===== src/rtl/rv32_pipe_pkg.sv =====
// Shared definitions for the in-order pipeline control logic: stall-controller
// FSM encodings, the flush-length limit and the stage-control bundle.
package rv32_pipe_pkg;

    typedef enum logic [1:0] {
        ST_RUN      = 2'd0,
        ST_MEM_WAIT = 2'd1,
        ST_FLUSH    = 2'd2,
        ST_ILLEGAL  = 2'd3
    } pipe_state_e;

    // The flush down-counter is 2 bits wide, so at most 3 extra flush cycles.
    localparam int FLUSH_CYCLES_MAX = 3;

    // One bit per pipeline control line, MSB first as listed.
    typedef struct packed {
        logic pc_we;
        logic if_id_en;
        logic id_ex_en;
        logic ex_mem_en;
        logic mem_wb_en;
        logic id_bubble;
        logic ex_bubble;
        logic if_flush;
    } pipe_ctrl_t;

    // Held in reset: nothing advances, and the IF/ID instruction is zeroed.
    localparam pipe_ctrl_t CTRL_RESET = '{pc_we: 1'b0, if_id_en: 1'b0, id_ex_en: 1'b0,
                                          ex_mem_en: 1'b0, mem_wb_en: 1'b0, id_bubble: 1'b0,
                                          ex_bubble: 1'b0, if_flush: 1'b1};
    // Data-memory stall: the whole pipe is frozen.
    localparam pipe_ctrl_t CTRL_FREEZE = '{pc_we: 1'b0, if_id_en: 1'b0, id_ex_en: 1'b0,
                                           ex_mem_en: 1'b0, mem_wb_en: 1'b0, id_bubble: 1'b0,
                                           ex_bubble: 1'b0, if_flush: 1'b0};
    // Taken branch: redirect PC and kill the two younger instructions.
    localparam pipe_ctrl_t CTRL_BRANCH = '{pc_we: 1'b1, if_id_en: 1'b1, id_ex_en: 1'b1,
                                           ex_mem_en: 1'b1, mem_wb_en: 1'b1, id_bubble: 1'b1,
                                           ex_bubble: 1'b1, if_flush: 1'b1};
    // Load-use: hold PC and IF/ID, push a bubble into EX.
    localparam pipe_ctrl_t CTRL_LOAD_USE = '{pc_we: 1'b0, if_id_en: 1'b0, id_ex_en: 1'b1,
                                             ex_mem_en: 1'b1, mem_wb_en: 1'b1, id_bubble: 1'b1,
                                             ex_bubble: 1'b0, if_flush: 1'b0};
    // Instruction fetch not ready: hold PC, feed a NOP into ID.
    localparam pipe_ctrl_t CTRL_IMEM = '{pc_we: 1'b0, if_id_en: 1'b1, id_ex_en: 1'b1,
                                         ex_mem_en: 1'b1, mem_wb_en: 1'b1, id_bubble: 1'b0,
                                         ex_bubble: 1'b0, if_flush: 1'b1};
    // Post-branch flush window: everything advances, the fetched word is killed.
    localparam pipe_ctrl_t CTRL_FLUSH = '{pc_we: 1'b1, if_id_en: 1'b1, id_ex_en: 1'b1,
                                          ex_mem_en: 1'b1, mem_wb_en: 1'b1, id_bubble: 1'b0,
                                          ex_bubble: 1'b0, if_flush: 1'b1};
    // Normal flow.
    localparam pipe_ctrl_t CTRL_RUN = '{pc_we: 1'b1, if_id_en: 1'b1, id_ex_en: 1'b1,
                                        ex_mem_en: 1'b1, mem_wb_en: 1'b1, id_bubble: 1'b0,
                                        ex_bubble: 1'b0, if_flush: 1'b0};

    // Clamp a requested flush length into the range the 2-bit counter can hold.
    function automatic logic [1:0] flush_load(input int n);
        if (n <= 0) return 2'd0;
        if (n >= FLUSH_CYCLES_MAX) return 2'(FLUSH_CYCLES_MAX);
        return 2'(n);
    endfunction

endpackage


===== src/rtl/sat_counter.sv =====
// Saturating up-counter with synchronous clear; clear wins over increment.
module sat_counter #(
    parameter int W = 16
) (
    input  logic         clk,
    input  logic         rst_n,
    input  logic         inc_i,
    input  logic         clr_i,
    output logic [W-1:0] cnt_o
);

    logic [W-1:0] cnt_q, cnt_d;

    // Next count: clear, else increment unless already at all-ones.
    always_comb begin
        // NOTE: assigning a default first means every path writes cnt_d, so no latch is inferred.
        cnt_d = cnt_q;
        if (clr_i) begin
            cnt_d = '0;
        end else if (inc_i && (cnt_q != '1)) begin
            cnt_d = cnt_q + W'(1);
        end
    end

    // Count register.
    always_ff @(posedge clk or negedge rst_n) begin
        // NOTE: state uses non-blocking assignments so all flops update together at the edge.
        if (!rst_n) begin
            cnt_q <= '0;
        end else begin
            cnt_q <= cnt_d;
        end
    end

    assign cnt_o = cnt_q;

endmodule


===== src/rtl/pipeline_stall_controller.sv =====
// Central stall/flush controller for a 5-stage pipeline. Turns hazard and
// memory-handshake inputs into stage-register enables, bubble and flush
// controls in the same cycle, and counts cycles in which the PC is held.
module pipeline_stall_controller
    import rv32_pipe_pkg::*;
#(
    parameter int FLUSH_CYCLES = 1,
    parameter int CNT_W        = 16
) (
    input  logic             clk,
    input  logic             rst_n,
    input  logic             load_use_i,
    input  logic             branch_taken_i,
    input  logic             imem_ready_i,
    input  logic             dmem_req_i,
    input  logic             dmem_ready_i,
    input  logic             cnt_clr_i,
    output logic             pc_we_o,
    output logic             if_id_en_o,
    output logic             id_ex_en_o,
    output logic             ex_mem_en_o,
    output logic             mem_wb_en_o,
    output logic             id_bubble_o,
    output logic             ex_bubble_o,
    output logic             if_flush_o,
    output logic [CNT_W-1:0] stall_cnt_o,
    output logic [1:0]       state_o
);

    localparam logic [1:0] FLUSH_LOAD = flush_load(FLUSH_CYCLES);

    pipe_state_e state_q, state_d;
    logic [1:0]  flush_cnt_q, flush_cnt_d;
    // Hazards seen while the pipe is frozen; EX/ID are held, but a pulsed
    // input must still be honoured once the pipe moves again.
    logic        pend_branch_q, pend_branch_d;
    logic        pend_lu_q, pend_lu_d;
    pipe_ctrl_t  ctrl;

    logic frozen;
    logic branch_eff;
    logic lu_eff;

    // In MEM_WAIT only dmem_ready releases the pipe; elsewhere a fresh
    // unanswered data request freezes it.
    assign frozen     = (state_q == ST_MEM_WAIT) ? ~dmem_ready_i
                                                 : (dmem_req_i & ~dmem_ready_i);
    assign branch_eff = branch_taken_i | pend_branch_q;
    assign lu_eff     = load_use_i | pend_lu_q;

    // State, flush counter and pending-hazard registers.
    always_ff @(posedge clk or negedge rst_n) begin
        if (!rst_n) begin
            state_q       <= ST_RUN;
            flush_cnt_q   <= 2'd0;
            pend_branch_q <= 1'b0;
            pend_lu_q     <= 1'b0;
        end else begin
            state_q       <= state_d;
            flush_cnt_q   <= flush_cnt_d;
            pend_branch_q <= pend_branch_d;
            pend_lu_q     <= pend_lu_d;
        end
    end

    // Next-state logic: freeze handling, branch entry/reload and flush countdown.
    always_comb begin
        state_d       = state_q;
        flush_cnt_d   = flush_cnt_q;
        pend_branch_d = frozen & branch_eff;
        pend_lu_d     = frozen & lu_eff;
        case (state_q)
            ST_RUN, ST_MEM_WAIT: begin
                if (frozen) begin
                    state_d = ST_MEM_WAIT;
                end else if (branch_eff && (FLUSH_LOAD != 2'd0)) begin
                    state_d     = ST_FLUSH;
                    flush_cnt_d = FLUSH_LOAD;
                end else begin
                    state_d = ST_RUN;
                end
            end
            ST_FLUSH: begin
                if (frozen) begin
                    state_d = ST_FLUSH;
                end else if (branch_eff) begin
                    flush_cnt_d = FLUSH_LOAD;
                end else if (flush_cnt_q <= 2'd1) begin
                    state_d     = ST_RUN;
                    flush_cnt_d = 2'd0;
                end else begin
                    flush_cnt_d = flush_cnt_q - 2'd1;
                end
            end
            default: begin
                state_d     = ST_RUN;
                flush_cnt_d = 2'd0;
            end
        endcase
    end

    // Output logic: control lines from state and live inputs, prioritised.
    always_comb begin
        ctrl = CTRL_RESET;
        if (rst_n) begin
            case (state_q)
                ST_RUN, ST_MEM_WAIT: begin
                    if (frozen)             ctrl = CTRL_FREEZE;
                    else if (branch_eff)    ctrl = CTRL_BRANCH;
                    else if (lu_eff)        ctrl = CTRL_LOAD_USE;
                    else if (!imem_ready_i) ctrl = CTRL_IMEM;
                    else                    ctrl = CTRL_RUN;
                end
                ST_FLUSH: begin
                    ctrl = frozen ? CTRL_FREEZE : CTRL_FLUSH;
                end
                default: begin
                    ctrl = CTRL_RESET;
                end
            endcase
        end
    end

    assign pc_we_o     = ctrl.pc_we;
    assign if_id_en_o  = ctrl.if_id_en;
    assign id_ex_en_o  = ctrl.id_ex_en;
    assign ex_mem_en_o = ctrl.ex_mem_en;
    assign mem_wb_en_o = ctrl.mem_wb_en;
    assign id_bubble_o = ctrl.id_bubble;
    assign ex_bubble_o = ctrl.ex_bubble;
    assign if_flush_o  = ctrl.if_flush;
    assign state_o     = state_q;

    sat_counter #(
        .W(CNT_W)
    ) u_stall_cnt (
        .clk   (clk),
        .rst_n (rst_n),
        .inc_i (~ctrl.pc_we),
        .clr_i (cnt_clr_i),
        .cnt_o (stall_cnt_o)
    );

endmodule


===== config.mk =====
export PLATFORM = asap7
export DESIGN_NAME = pipeline_stall_controller
export DESIGN_NICKNAME = d
export VERILOG_FILES = /design/src/rtl/rv32_pipe_pkg.sv /design/src/rtl/sat_counter.sv /design/src/rtl/pipeline_stall_controller.sv
export SDC_FILE = /design/constraint.sdc
export NUM_CORES = 1
export LEC_CHECK = 0
export BUFFER_PORTS_ARGS = -buffer_cell BUFx4_ASAP7_75t_R
export CORE_ASPECT_RATIO = 0.6
export CORE_MARGIN = 2
export CORE_UTILIZATION = 61
export CORNER = BC
export CTS_BUF_LIST = BUFx4_ASAP7_75t_R BUFx8_ASAP7_75t_R
export DETAILED_ROUTE_END_ITERATION = 12
export GPL_ROUTABILITY_DRIVEN = 0
export HOLD_SLACK_MARGIN = 2.0
export PLACE_DENSITY_LB_ADDON = 0.05
export SETUP_SLACK_MARGIN = 15.0
export SYNTH_ARGS = -nofsm -noshare
export SYNTH_HDL_FRONTEND = slang
export SYNTH_SLANG_ARGS = --single-unit
export TNS_END_PERCENT = 50

===== constraint.sdc =====
# times in ps, capacitances in fF
create_clock -name clk -period 367 [get_ports clk]
set_input_delay 73.4 -clock clk [delete_from_list [all_inputs] [get_ports clk]]
set_output_delay 73.4 -clock clk [all_outputs]
set_load 3 [all_outputs]

==> summary.md, run 1 <==
| Metric | Value |
|---|---|
| Initial DRC Count | `64` |
| First-pass GRT wire length | `753 µm` |
| Fin nets | `221` |
| Initial DRT Pass Iterations | `3` |
| Worst skew pair latency | `41 ps` |
| Syn. warnings | `1` |
| Setup TNS Final | `0 ps` |
| Hold-fix buffers, CTS | `0` |
| Ys flop type | `DFFASRHQNx1` |
| Largest family of logic cells by synthesized area | `simple AND/OR/NAND/NOR gates` |
| Fin crit period | `294 ps` |
| Max H-tree Level | `1` |
| Req. time, crit path | `294 ps` |
| Worst-path clk slew | `20 ps` |
| WL per Instance | `1.96 µm` |
| Async SR Flop Fraction | `100%` |
| Diode count | `0` |
| Area delta synth->final | `24.1%` |
| Util after Layout | `80.4%` |
| Multi-input gate area | `10.8 µm²` |
| Slew Limit Fails | `0` |
| Max clock buf depth | `2` |
| Largest net degree at the start of global routing | `26` |
| Dpl cells | `240` |
| Starting Density | `64.8%` |
| Synth area leaders | `DFFASRHQNx1 (40%), AND3x1 (7.5%), INVx1 (5.8%)` |
| Simple-gate share of the synthesized area | `27.4%` |
| Setup Skew | `3.11 ps` |
| Syn_area_per_cell | `0.131 µm²` |
| Crit path kind | `reg2out` |
| Die area | `98.9 µm²` |
| Die H | `8.55 µm` |
| Crit-path max FO | `9` |
| Post-synth top cells | `INVx1 (28), DFFASRHQNx1 (22), AND3x1 (18)` |
| Max transition margin | `78.1%` |
| Count leader, synth | `INVx1` |
| Adder and majority cell fraction of the synthesized area | `0%` |
| IO Pins | `34` |
| Post-Syn Instances | `160` |
| Final Cycle Share | `80.0%` |
| Buffers on Ports | `33` |
| Die Width | `11.6 µm` |
| Vias in the first global route | `1523` |
| Post-synthesis sequential area ratio | `39.7%` |
| Worst Path Arrival | `220 ps` |
| Sequential Area | `8.34 µm²` |
| Vias per cell | `7.10` |
| Worst Tran Pin Value | `70.2 ps` |
| Post-synth top area cell | `DFFASRHQNx1` |
| Hpwl dp | `384 µm` |
| FF+latch count, synth | `22` |
| Antenna Nets Post-Route | `0` |
| Clock Root Buffer | `BUFx4` |
| Critical path endpoint category | `primary output` |
| Row Count | `16` |
| Compound-Gate Fraction of Synth Area | `23.9%` |
| Power Dens Cells | `6690 mW/mm²` |
| Post-CTS setup buffers | `0` |
| Hold Violations, Final | `0` |
| WL final | `479 µm` |
| TritonCTS clock tree | `done` |
| GRT Total Usage | `5.97%` |
| # setup viols final | `0` |
| Fmax | `3410 MHz` |
| Global route overflow | `0` |
| CP startpoint kind | `flop` |
| RSZ-0062 raised after global routing | `no` |
| Non-filler cells, final | `244` |
| Post_cts resized | `0` |
| Leak | `13.7 nW` |
| Max-cap violation count | `0` |
| Synth cell types | `29` |
| CORE AREA | `32.4 µm²` |
| Pwr Total | `0.174 mW` |
| Outcome | `finished clean` |
| Number of fill cells | `179` |
| DRC violations left | `0` |
| Share of the synthesized area in the top cell type | `39.7%` |
| IR drop worst, VDD | `0.00205 V` |
| Share of cells above drive strength 1 | `34.0%` |
| # clock sinks | `22` |
| XOR/XNOR Fraction of Synth Area | `0%` |
| Number of buffers created by CTS | `3` |
| Worst hold path type | `in2async` |
| Post-Syn Area | `21.0 µm²` |
| Routed via count | `1733` |
-- power breakdown --
part	leakage (nW)	internal [mW]	switching [mW]
sequential	2.27	0.0602	0.00700
clock	0.277	0.0212	0.0295
combinational	11.1	0.0253	0.0311
total	13.7	0.107	0.0676
-- area by class of cell --
class | count | share of cell area (%)
well taps | 32 | 3.58
clock buffers | 3 | 1.17
repair buffers | 34 | 13.3
flip-flops and latches | 22 | 32.0
clock inverters | 1 | 0.280
multi-input cells | 102 | 41.3
tie cells | 22 | 3.69
inverters | 28 | 4.70
-- critical path, stage by stage (launching register included) --
cell and delay (ps):
DFFASRHQNx1 66, AO21x1 33, NAND2x1 20, AND3x1 22, OA21x2 17, BUFx4 19
-- routing by layer --
layer,routed length (µm),global-route usage [%],vias to the layer above
M7,0,0,-
M6,0,0,0
M5,17,1.10,0
M4,72,2.59,23
M3,222,11.8,148
M2,166,13.5,926
M1,-,-,636
-- state kept, by name, summed over array words and instances, names as in the netlist --
signal / cells
flush_cnt_q: 2
pend_branch_q: 1
state_o: 2
u_stall_cnt.cnt_o: 16
pend_lu_q: 1
-- cells in the final DEF (no fill, tap or decap) --
| cell type | instances |
|---|---|
| AND2x2 | 4 |
| AND3x1 | 18 |
| AND4x1 | 3 |
| AO21x1 | 12 |
| AO221x1 | 1 |
| AO31x2 | 4 |
| AO32x1 | 1 |
| AOI21x1 | 6 |
| BUFx3 | 1 |
| BUFx4 | 36 |
| DFFASRHQNx1 | 22 |
| INVx1 | 28 |
| INVx3 | 1 |
| NAND2x1 | 9 |
| NAND3x1 | 2 |
| NOR2x1 | 6 |
| NOR3x1 | 1 |
| OA211x2 | 7 |
| OA21x2 | 10 |
| OAI21x1 | 2 |
| OR2x2 | 2 |
| OR2x4 | 2 |
| OR3x2 | 2 |
| OR4x1 | 4 |
| OR4x2 | 2 |
| OR5x1 | 3 |
| OR5x2 | 1 |
| TIEHIx1 | 22 |
-- worst paths after layout --
check	start	to	slack, ps	depth (start not counted)
setup / recovery	state_o[1]$_DFFE_PN0P_	id_bubble_o	73	5
hold / removal	rst_n	u_stall_cnt.cnt_o[6]$_DFFE_PN0P_	36	1
setup reg to reg	u_stall_cnt.cnt_o[1]$_DFFE_PN0P_	u_stall_cnt.cnt_o[3]$_DFFE_PN0P_	130	5
hold reg to reg	u_stall_cnt.cnt_o[15]$_DFFE_PN0P_	u_stall_cnt.cnt_o[15]$_DFFE_PN0P_	47	1
max in group asynchronous	rst_n	u_stall_cnt.cnt_o[12]$_DFFE_PN0P_	315	1
min in group clk	cnt_clr_i	u_stall_cnt.cnt_o[15]$_DFFE_PN0P_	44	2
-- cells by family after synthesis --
kind of cell | Yosys count
flops | 22
buf+inv | 35
other cells | 1
simple gates | 59
compound gates | 43
-- per-stage QoR --
| step | setup WS [ps] | area, µm² | hold WS, ps |
|---|---|---|---|
| 6_report | 73.4 | 26.1 | 35.7 |
| 5_1_grt | 68.5 | 26.1 | 37.0 |
| 4_1_cts | 77.2 | 26.1 | 39.7 |
| 3_5_place_dp | 90.0 | 25.7 | 46.1 |
| 3_3_place_gp | 93.0 | 25.7 | 44.5 |
| 2_1_floorplan | 134 | 21.9 | 42.1 |
Note: power is estimated with default switching activity, not from simulation.
==> run 2: changes to the inputs <==
Settings changed: CORE_UTILIZATION 61 to 51.
Clock period 367 ps to 250 ps, I/O delays scaled along.
==> summary.md, run 2 (synthesis gave the netlist of run 1 again) <==
| Metric | Value |
|---|---|
| Fin crit period | `240 ps` |
| Slowest CP cell | `DFFASRHQNx1` |
| Row Count | `17 (+1)` |
| Crit-path max FO | `4 (-5)` |
| Hold Violations, Final | `0 (unchanged)` |
| Max H-tree Level | `1 (unchanged)` |
| Sequential Power Share | `35.4% (-3.1 points)` |
| # setup viols final | `0 (unchanged)` |
| DP Worst Slack | `23.6 ps (-66.4 ps)` |
| Initial DRT Pass Iterations | `4 (+1)` |
| Hpwl dp | `372 µm (-3.0%)` |
| Fin nets | `232 (+5.0%)` |
| Util after Layout | `72.4% (-8.0 points)` |
| Die area | `110 µm² (+11%)` |
| Critical path endpoint category | `primary output` |
| GRT Total Usage | `5.29% (-0.69 points)` |
| WHS | `6.90 ps (-28.8 ps)` |
| Initial DRC Count | `38 (-41%)` |
| Most common cell after layout, fill and taps aside | `BUFx4` |
| Outcome | `finished clean` |
| Routed M2 length | `183 µm (+10%)` |
| Setup ws final | `9.99 ps (-63.4 ps)` |
| RSZ-0062 raised after global routing | `yes` |
| Antenna Nets Post-Route | `0 (unchanged)` |
| Most frequent cells in the layout | `BUFx4 (33), INVx1 (27), DFFASRHQNx1 (22), TIEHIx1 (22), AND3x1 (18)` |
| First-pass GRT wire length | `740 µm (-1.7%)` |
| Worst Tran Pin Value | `72.3 ps (+2.05 ps)` |
| Critical Path, Cell by Cell | `INVx1 -> AO21x2 -> NAND2x2 -> AND3x1 -> OA21x2 -> BUFx6f` |
| Max-cap violation count | `0 (unchanged)` |
| Die Width | `12.3 µm (+6.1%)` |
| Largest net degree at the start of global routing | `21 (-19%)` |
| # clock sinks | `22 (unchanged)` |
| Clock network fraction of design power | `27.8% (-1.3 points)` |
| IO Pins | `34 (unchanged)` |
| Crit path kind | `reg2out` |
| Slew Limit Fails | `0 (unchanged)` |
| Vias in the first global route | `1467 (-3.7%)` |
| Vias per cell | `6.74 (-5.1%)` |
| Diode count | `0 (unchanged)` |
| Setup TNS Final | `0 ps (unchanged)` |
| CORE AREA | `37.7 µm² (+16%)` |
| DR WL M4 | `72 µm (unchanged)` |
| CP peak stage delay | `47 ps (-18 ps)` |
| Max clock buf depth | `2 (unchanged)` |
| Fmax | `4170 MHz` |
| Combinational power share | `36.8% (+4.4 points)` |
| Worst skew pair latency | `41 ps (about the same)` |
| Grt peak-use layer | `M2` |
| IR drop worst, VDD | `0.00319 V (+55%)` |
| Net Sw Frac | `38.2% (-0.57 points)` |
| Clock Root Buffer | `BUFx4` |
| Max reg flops | `16 (unchanged)` |
| Worst Path Arrival | `190 ps (-30 ps)` |
| WL final | `478 µm (-0.21%)` |
| Share of cells above drive strength 1 | `38.6% (+4.6 points)` |
| Number of buffers created by CTS | `3 (unchanged)` |
| Req. time, crit path | `200 ps (-94 ps)` |
| Final Cycle Share | `96.0%` |
| M2 Track Usage GR | `12.9% (-0.59 points)` |
| Worst-path clk slew | `19 ps (about the same)` |
| Max transition margin | `77.4% (-0.64 points)` |
| Area delta synth->final | `29.8%` |
| Routed via count | `1732 (-0.058%)` |
| TritonCTS clock tree | `done` |
| Net Switching | `0.103 mW (+52%)` |
| WL M3 | `205 µm (-7.7%)` |
| Die H | `8.97 µm (+5.0%)` |
| Leak | `14.9 nW (+8.7%)` |
| Routing usage on M4 | `2.39% (-0.20 points)` |
| WL per Instance | `1.86 µm (-5.3%)` |
| Setup crit start | `state_o[0]$_DFFE_PN0P_` |
| Starting Density | `55.8% (-9.0 points)` |
| Global route overflow | `0 (unchanged)` |
| Power Dens Cells | `9840 mW/mm² (+47%)` |
| Setup Skew | `2.80 ps (-0.303 ps)` |
| Reg2Reg Launch Point | `u_stall_cnt.cnt_o[1]$_DFFE_PN0P_` |
| CP startpoint kind | `flop` |
| Worst hold path type | `in2async` |
| Internal | `0.166 mW (+55%)` |
| DRC violations left | `0 (unchanged)` |
| Buffers on Ports | `33 (unchanged)` |
| Routing usage on M3 | `9.16% (-2.6 points)` |
## run 2: path summary, 6_finish.rpt
kind | slack (ps) | endpoint | cells after the start
worst max register to register | 21 | u_stall_cnt.cnt_o[3]$_DFFE_PN0P_ | 5
min in group clk | 20 | u_stall_cnt.cnt_o[15]$_DFFE_PN0P_ | 2
worst max-delay path | 10 | id_bubble_o | 6
worst min-delay path | 7 | u_stall_cnt.cnt_o[14]$_DFFE_PN0P_ | 1
max in group asynchronous | 204 | u_stall_cnt.cnt_o[11]$_DFFE_PN0P_ | 2
worst min register to register | 45 | u_stall_cnt.cnt_o[15]$_DFFE_PN0P_ | 1
## run 2: critical path, delay by kind of cell, from the launching register on
kind	cells	cell delay, ps
AOI/OAI and AO/OA	2	44
DFF	1	47
buffers and inverters	2	25
and+or+nand+nor	2	32
## run 2: power by group through the flow
stage	Clock, mW	Sequential (mW)	Combinational [mW]
floorplan	0	0.0969	0.0609
global placement	0	0.0996	0.0856
detailed placement	0	0.0999	0.0861
CTS	0.0760	0.0949	0.0980
global route	0.0797	0.0953	0.103
finish	0.0747	0.0949	0.0988
## run 2: what timing repair did
| item | CTS | global route |
|---|---|---|
| setup endpoints to repair | 5 | 5 |
| hold buffers | 0 | 0 |
| cloned | 0 | 0 |
| setup buffers | 7 | 0 |
| gates resized for setup | 6 | 2 |
| pin swaps | 2 | 1 |
## run 2: metrics by stage
| stage | power (mW) | area [µm²] | cells |
|---|---|---|---|
| global route | 0.278 | 27.3 | 257 |
| global placement | 0.185 | 26.1 | 246 |
| floorplan | 0.158 | 21.9 | 181 |
| CTS | 0.269 | 27.2 | 257 |
| finish | 0.268 | 27.3 | 257 |
| detailed placement | 0.186 | 26.1 | 246 |
## run 2: area by class of cell
| type | instances | area [µm²] |
|---|---|---|
| flip-flops and latches | 22 | 8.34 |
| clock buffers | 3 | 0.306 |
| fillers | 203 | 10.4 |
| clock inverters | 1 | 0.0729 |
| multi-input cells | 102 | 10.8 |
| well taps | 34 | 0.991 |
| repair buffers | 45 | 4.52 |
| tie cells | 22 | 0.962 |
| inverters | 28 | 1.24 |
## run 2: layer usage
layer | vias to the layer above | share of wire (%)
M7 | - | 0
M6 | 0 | 0
M5 | 0 | 3.3
M4 | 25 | 15
M3 | 136 | 43
M2 | 913 | 38
M1 | 658 | -
==> run 3: changes to the inputs <==
Settings changed: CORE_ASPECT_RATIO 0.6 to unset.
==> summary.md, run 3 (synthesis gave the netlist of run 1 again) <==
| Metric | Value |
|---|---|
| Multi-input gate area | `10.8 µm² (unchanged)` |
| Max transition margin | `77.9% (+0.50 points)` |
| CP startpoint kind | `flop` |
| First-pass GRT wire length | `792 µm (+7.0%)` |
| Max clock buf depth | `2 (unchanged)` |
| # clock sinks | `22 (unchanged)` |
| Crit-path max FO | `4 (unchanged)` |
| IO Pins | `34 (unchanged)` |
| Routed M2 length | `169 µm (-7.7%)` |
| Hpwl dp | `388 µm (+4.2%)` |
| Max reg flops | `16 (unchanged)` |
| Fin crit period | `236 ps (-3.89 ps)` |
| Slew Limit Fails | `0 (unchanged)` |
| Worst hold path type | `in2async` |
| Share of cells above drive strength 1 | `40.3% (+1.7 points)` |
| # setup viols final | `0 (unchanged)` |
| Util after Layout | `71.4% (-1.0 points)` |
| Die Width | `10.4 µm (-15%)` |
| Power Dens Cells | `10300 mW/mm² (+4.3%)` |
| RSZ-0062 raised after global routing | `yes` |
| Crit path kind | `reg2out` |
| Routed via count | `1780 (+2.8%)` |
| Diode count | `0 (unchanged)` |
| WL M3 | `257 µm (+25%)` |
| Vias per cell | `6.54 (-2.9%)` |
| GRT Total Usage | `5.51% (+0.22 points)` |
| Design Area, Final | `28.0 µm² (+2.7%)` |
| Number of buffers created by CTS | `3 (unchanged)` |
| Buffers on Ports | `33 (unchanged)` |
| Vias in the first global route | `1671 (+14%)` |
| Worst skew pair latency | `40 ps (about the same)` |
| Max H-tree Level | `1 (unchanged)` |
| Fin nets | `235 (+1.3%)` |
| Critical path endpoint category | `primary output` |
| DP Worst Slack | `22.6 ps (-1.03 ps)` |
| Die area | `109 µm² (-1.5%)` |
| CP peak stage delay | `48 ps (about the same)` |
| Largest net degree at the start of global routing | `21 (unchanged)` |
| DR WL M4 | `37 µm (-49%)` |
| CORE AREA | `39.2 µm² (+4.1%)` |
| Most frequent cells in the layout | `BUFx4 (34), INVx1 (25), DFFASRHQNx1 (22), TIEHIx1 (22), AND3x1 (18)` |
| Initial DRT Pass Iterations | `3 (-1)` |
| Initial DRC Count | `31 (-18%)` |
| Max-cap violation count | `0 (unchanged)` |
| Die H | `10.4 µm (+16%)` |
| Worst Tran Pin Value | `70.6 ps (-1.61 ps)` |
| Global route overflow | `0 (unchanged)` |
| Pwr Total | `0.287 mW (+7.1%)` |
| Setup TNS Final | `0 ps (unchanged)` |
| Outcome | `finished clean` |
| Leak | `15.3 nW (+2.7%)` |
| WL per Instance | `1.80 µm (-3.3%)` |
| Fmax | `4240 MHz (+1.6%)` |
| Hold-fix buffers, CTS | `0 (unchanged)` |
| Setup Skew | `2.35 ps (-0.455 ps)` |
| Number of fill cells | `198 (-2.5%)` |
| Hold Violations, Final | `0 (unchanged)` |
| Non-filler cells, final | `272 (+5.8%)` |
| Slowest CP cell | `DFFASRHQNx1` |
| Worst-path clk slew | `18 ps (about the same)` |
| TritonCTS clock tree | `done` |
| Worst Path Arrival | `186 ps (-4 ps)` |
| Req. time, crit path | `200 ps (about the same)` |
| Final Cycle Share | `94.4% (-1.6 points)` |
| DRC violations left | `0 (unchanged)` |
| Setup ws final | `13.9 ps (+3.89 ps)` |
| Most common cell after layout, fill and taps aside | `BUFx4` |
| Starting Density | `53.5% (-2.2 points)` |
| R2r setup slk | `19 ps (-2 ps)` |
| WL final | `489 µm (+2.3%)` |
| Antenna Nets Post-Route | `0 (unchanged)` |
| Area delta synth->final | `33.3%` |
| Clock Root Buffer | `BUFx4` |
| Dpl cell area | `26.6 µm² (+2.0%)` |
| Row Count | `23 (+6)` |
| Sequential Area | `8.34 µm² (unchanged)` |
| WHS | `7.09 ps (+0.193 ps)` |
| Dpl cells | `260 (+5.7%)` |
| IR drop worst, VDD | `0.00436 V (+37%)` |
| Critical Path, Cell by Cell | `INVx2 -> AO21x2 -> NAND2x2 -> AND3x1 -> OA21x2 -> BUFx6f` |
==> run 3: power by group <==
part	internal [mW]	switching [mW]
clock	0.0469	0.0418
sequential	0.0884	0.00630
combinational	0.0501	0.0540
total	0.185	0.102
==> run 3: worst paths after layout <==
path                                                    from                                 to  depth (start not counted)
setup reg to reg            u_stall_cnt.cnt_o[1]$_DFFE_PN0P_   u_stall_cnt.cnt_o[3]$_DFFE_PN0P_                          5
hold / removal                                         rst_n         flush_cnt_q[1]$_DFFE_PN0P_                          1
max in group asynchronous                              rst_n   u_stall_cnt.cnt_o[4]$_DFFE_PN0P_                          2
setup / recovery                      state_o[0]$_DFFE_PN0P_                        id_bubble_o                          6
min in group clk                                   cnt_clr_i  u_stall_cnt.cnt_o[15]$_DFFE_PN0P_                          2
hold reg to reg            u_stall_cnt.cnt_o[15]$_DFFE_PN0P_  u_stall_cnt.cnt_o[15]$_DFFE_PN0P_                          1
==> run 3: layout make-up <==
class	instances	share of cell area [%]
multi-input cells	102	38.7
tie cells	22	3.44
flip-flops and latches	22	29.8
repair buffers	48	17.0
well taps	46	4.79
clock buffers	4	1.72
inverters	28	4.53
==> run 3: layer usage <==
layer  global-route usage [%]  vias to the layer above  part of all wire, %
M7                          0                        -                    0
M6                          0                        0                    0
M5                       1.92                        0                  5.1
M4                       1.28                       33                  7.6
M3                       12.0                      127                   53
M2                       11.3                      956                   35
M1                          -                      664                    -
==> run 3: timing repair <==
item,in CTS,in global routing
setup endpoints to repair,5,4
setup buffers,8,0
resized for setup,6,3
pin swaps,3,3
==> run 3: critical path, delay by kind of cell, from the launching register on <==
family / cells / cell delay [ps]
and+or+nand+nor: 2 / 33
AOI/OAI and AO/OA: 2 / 42
buffers and inverters: 2 / 22
DFF: 1 / 48
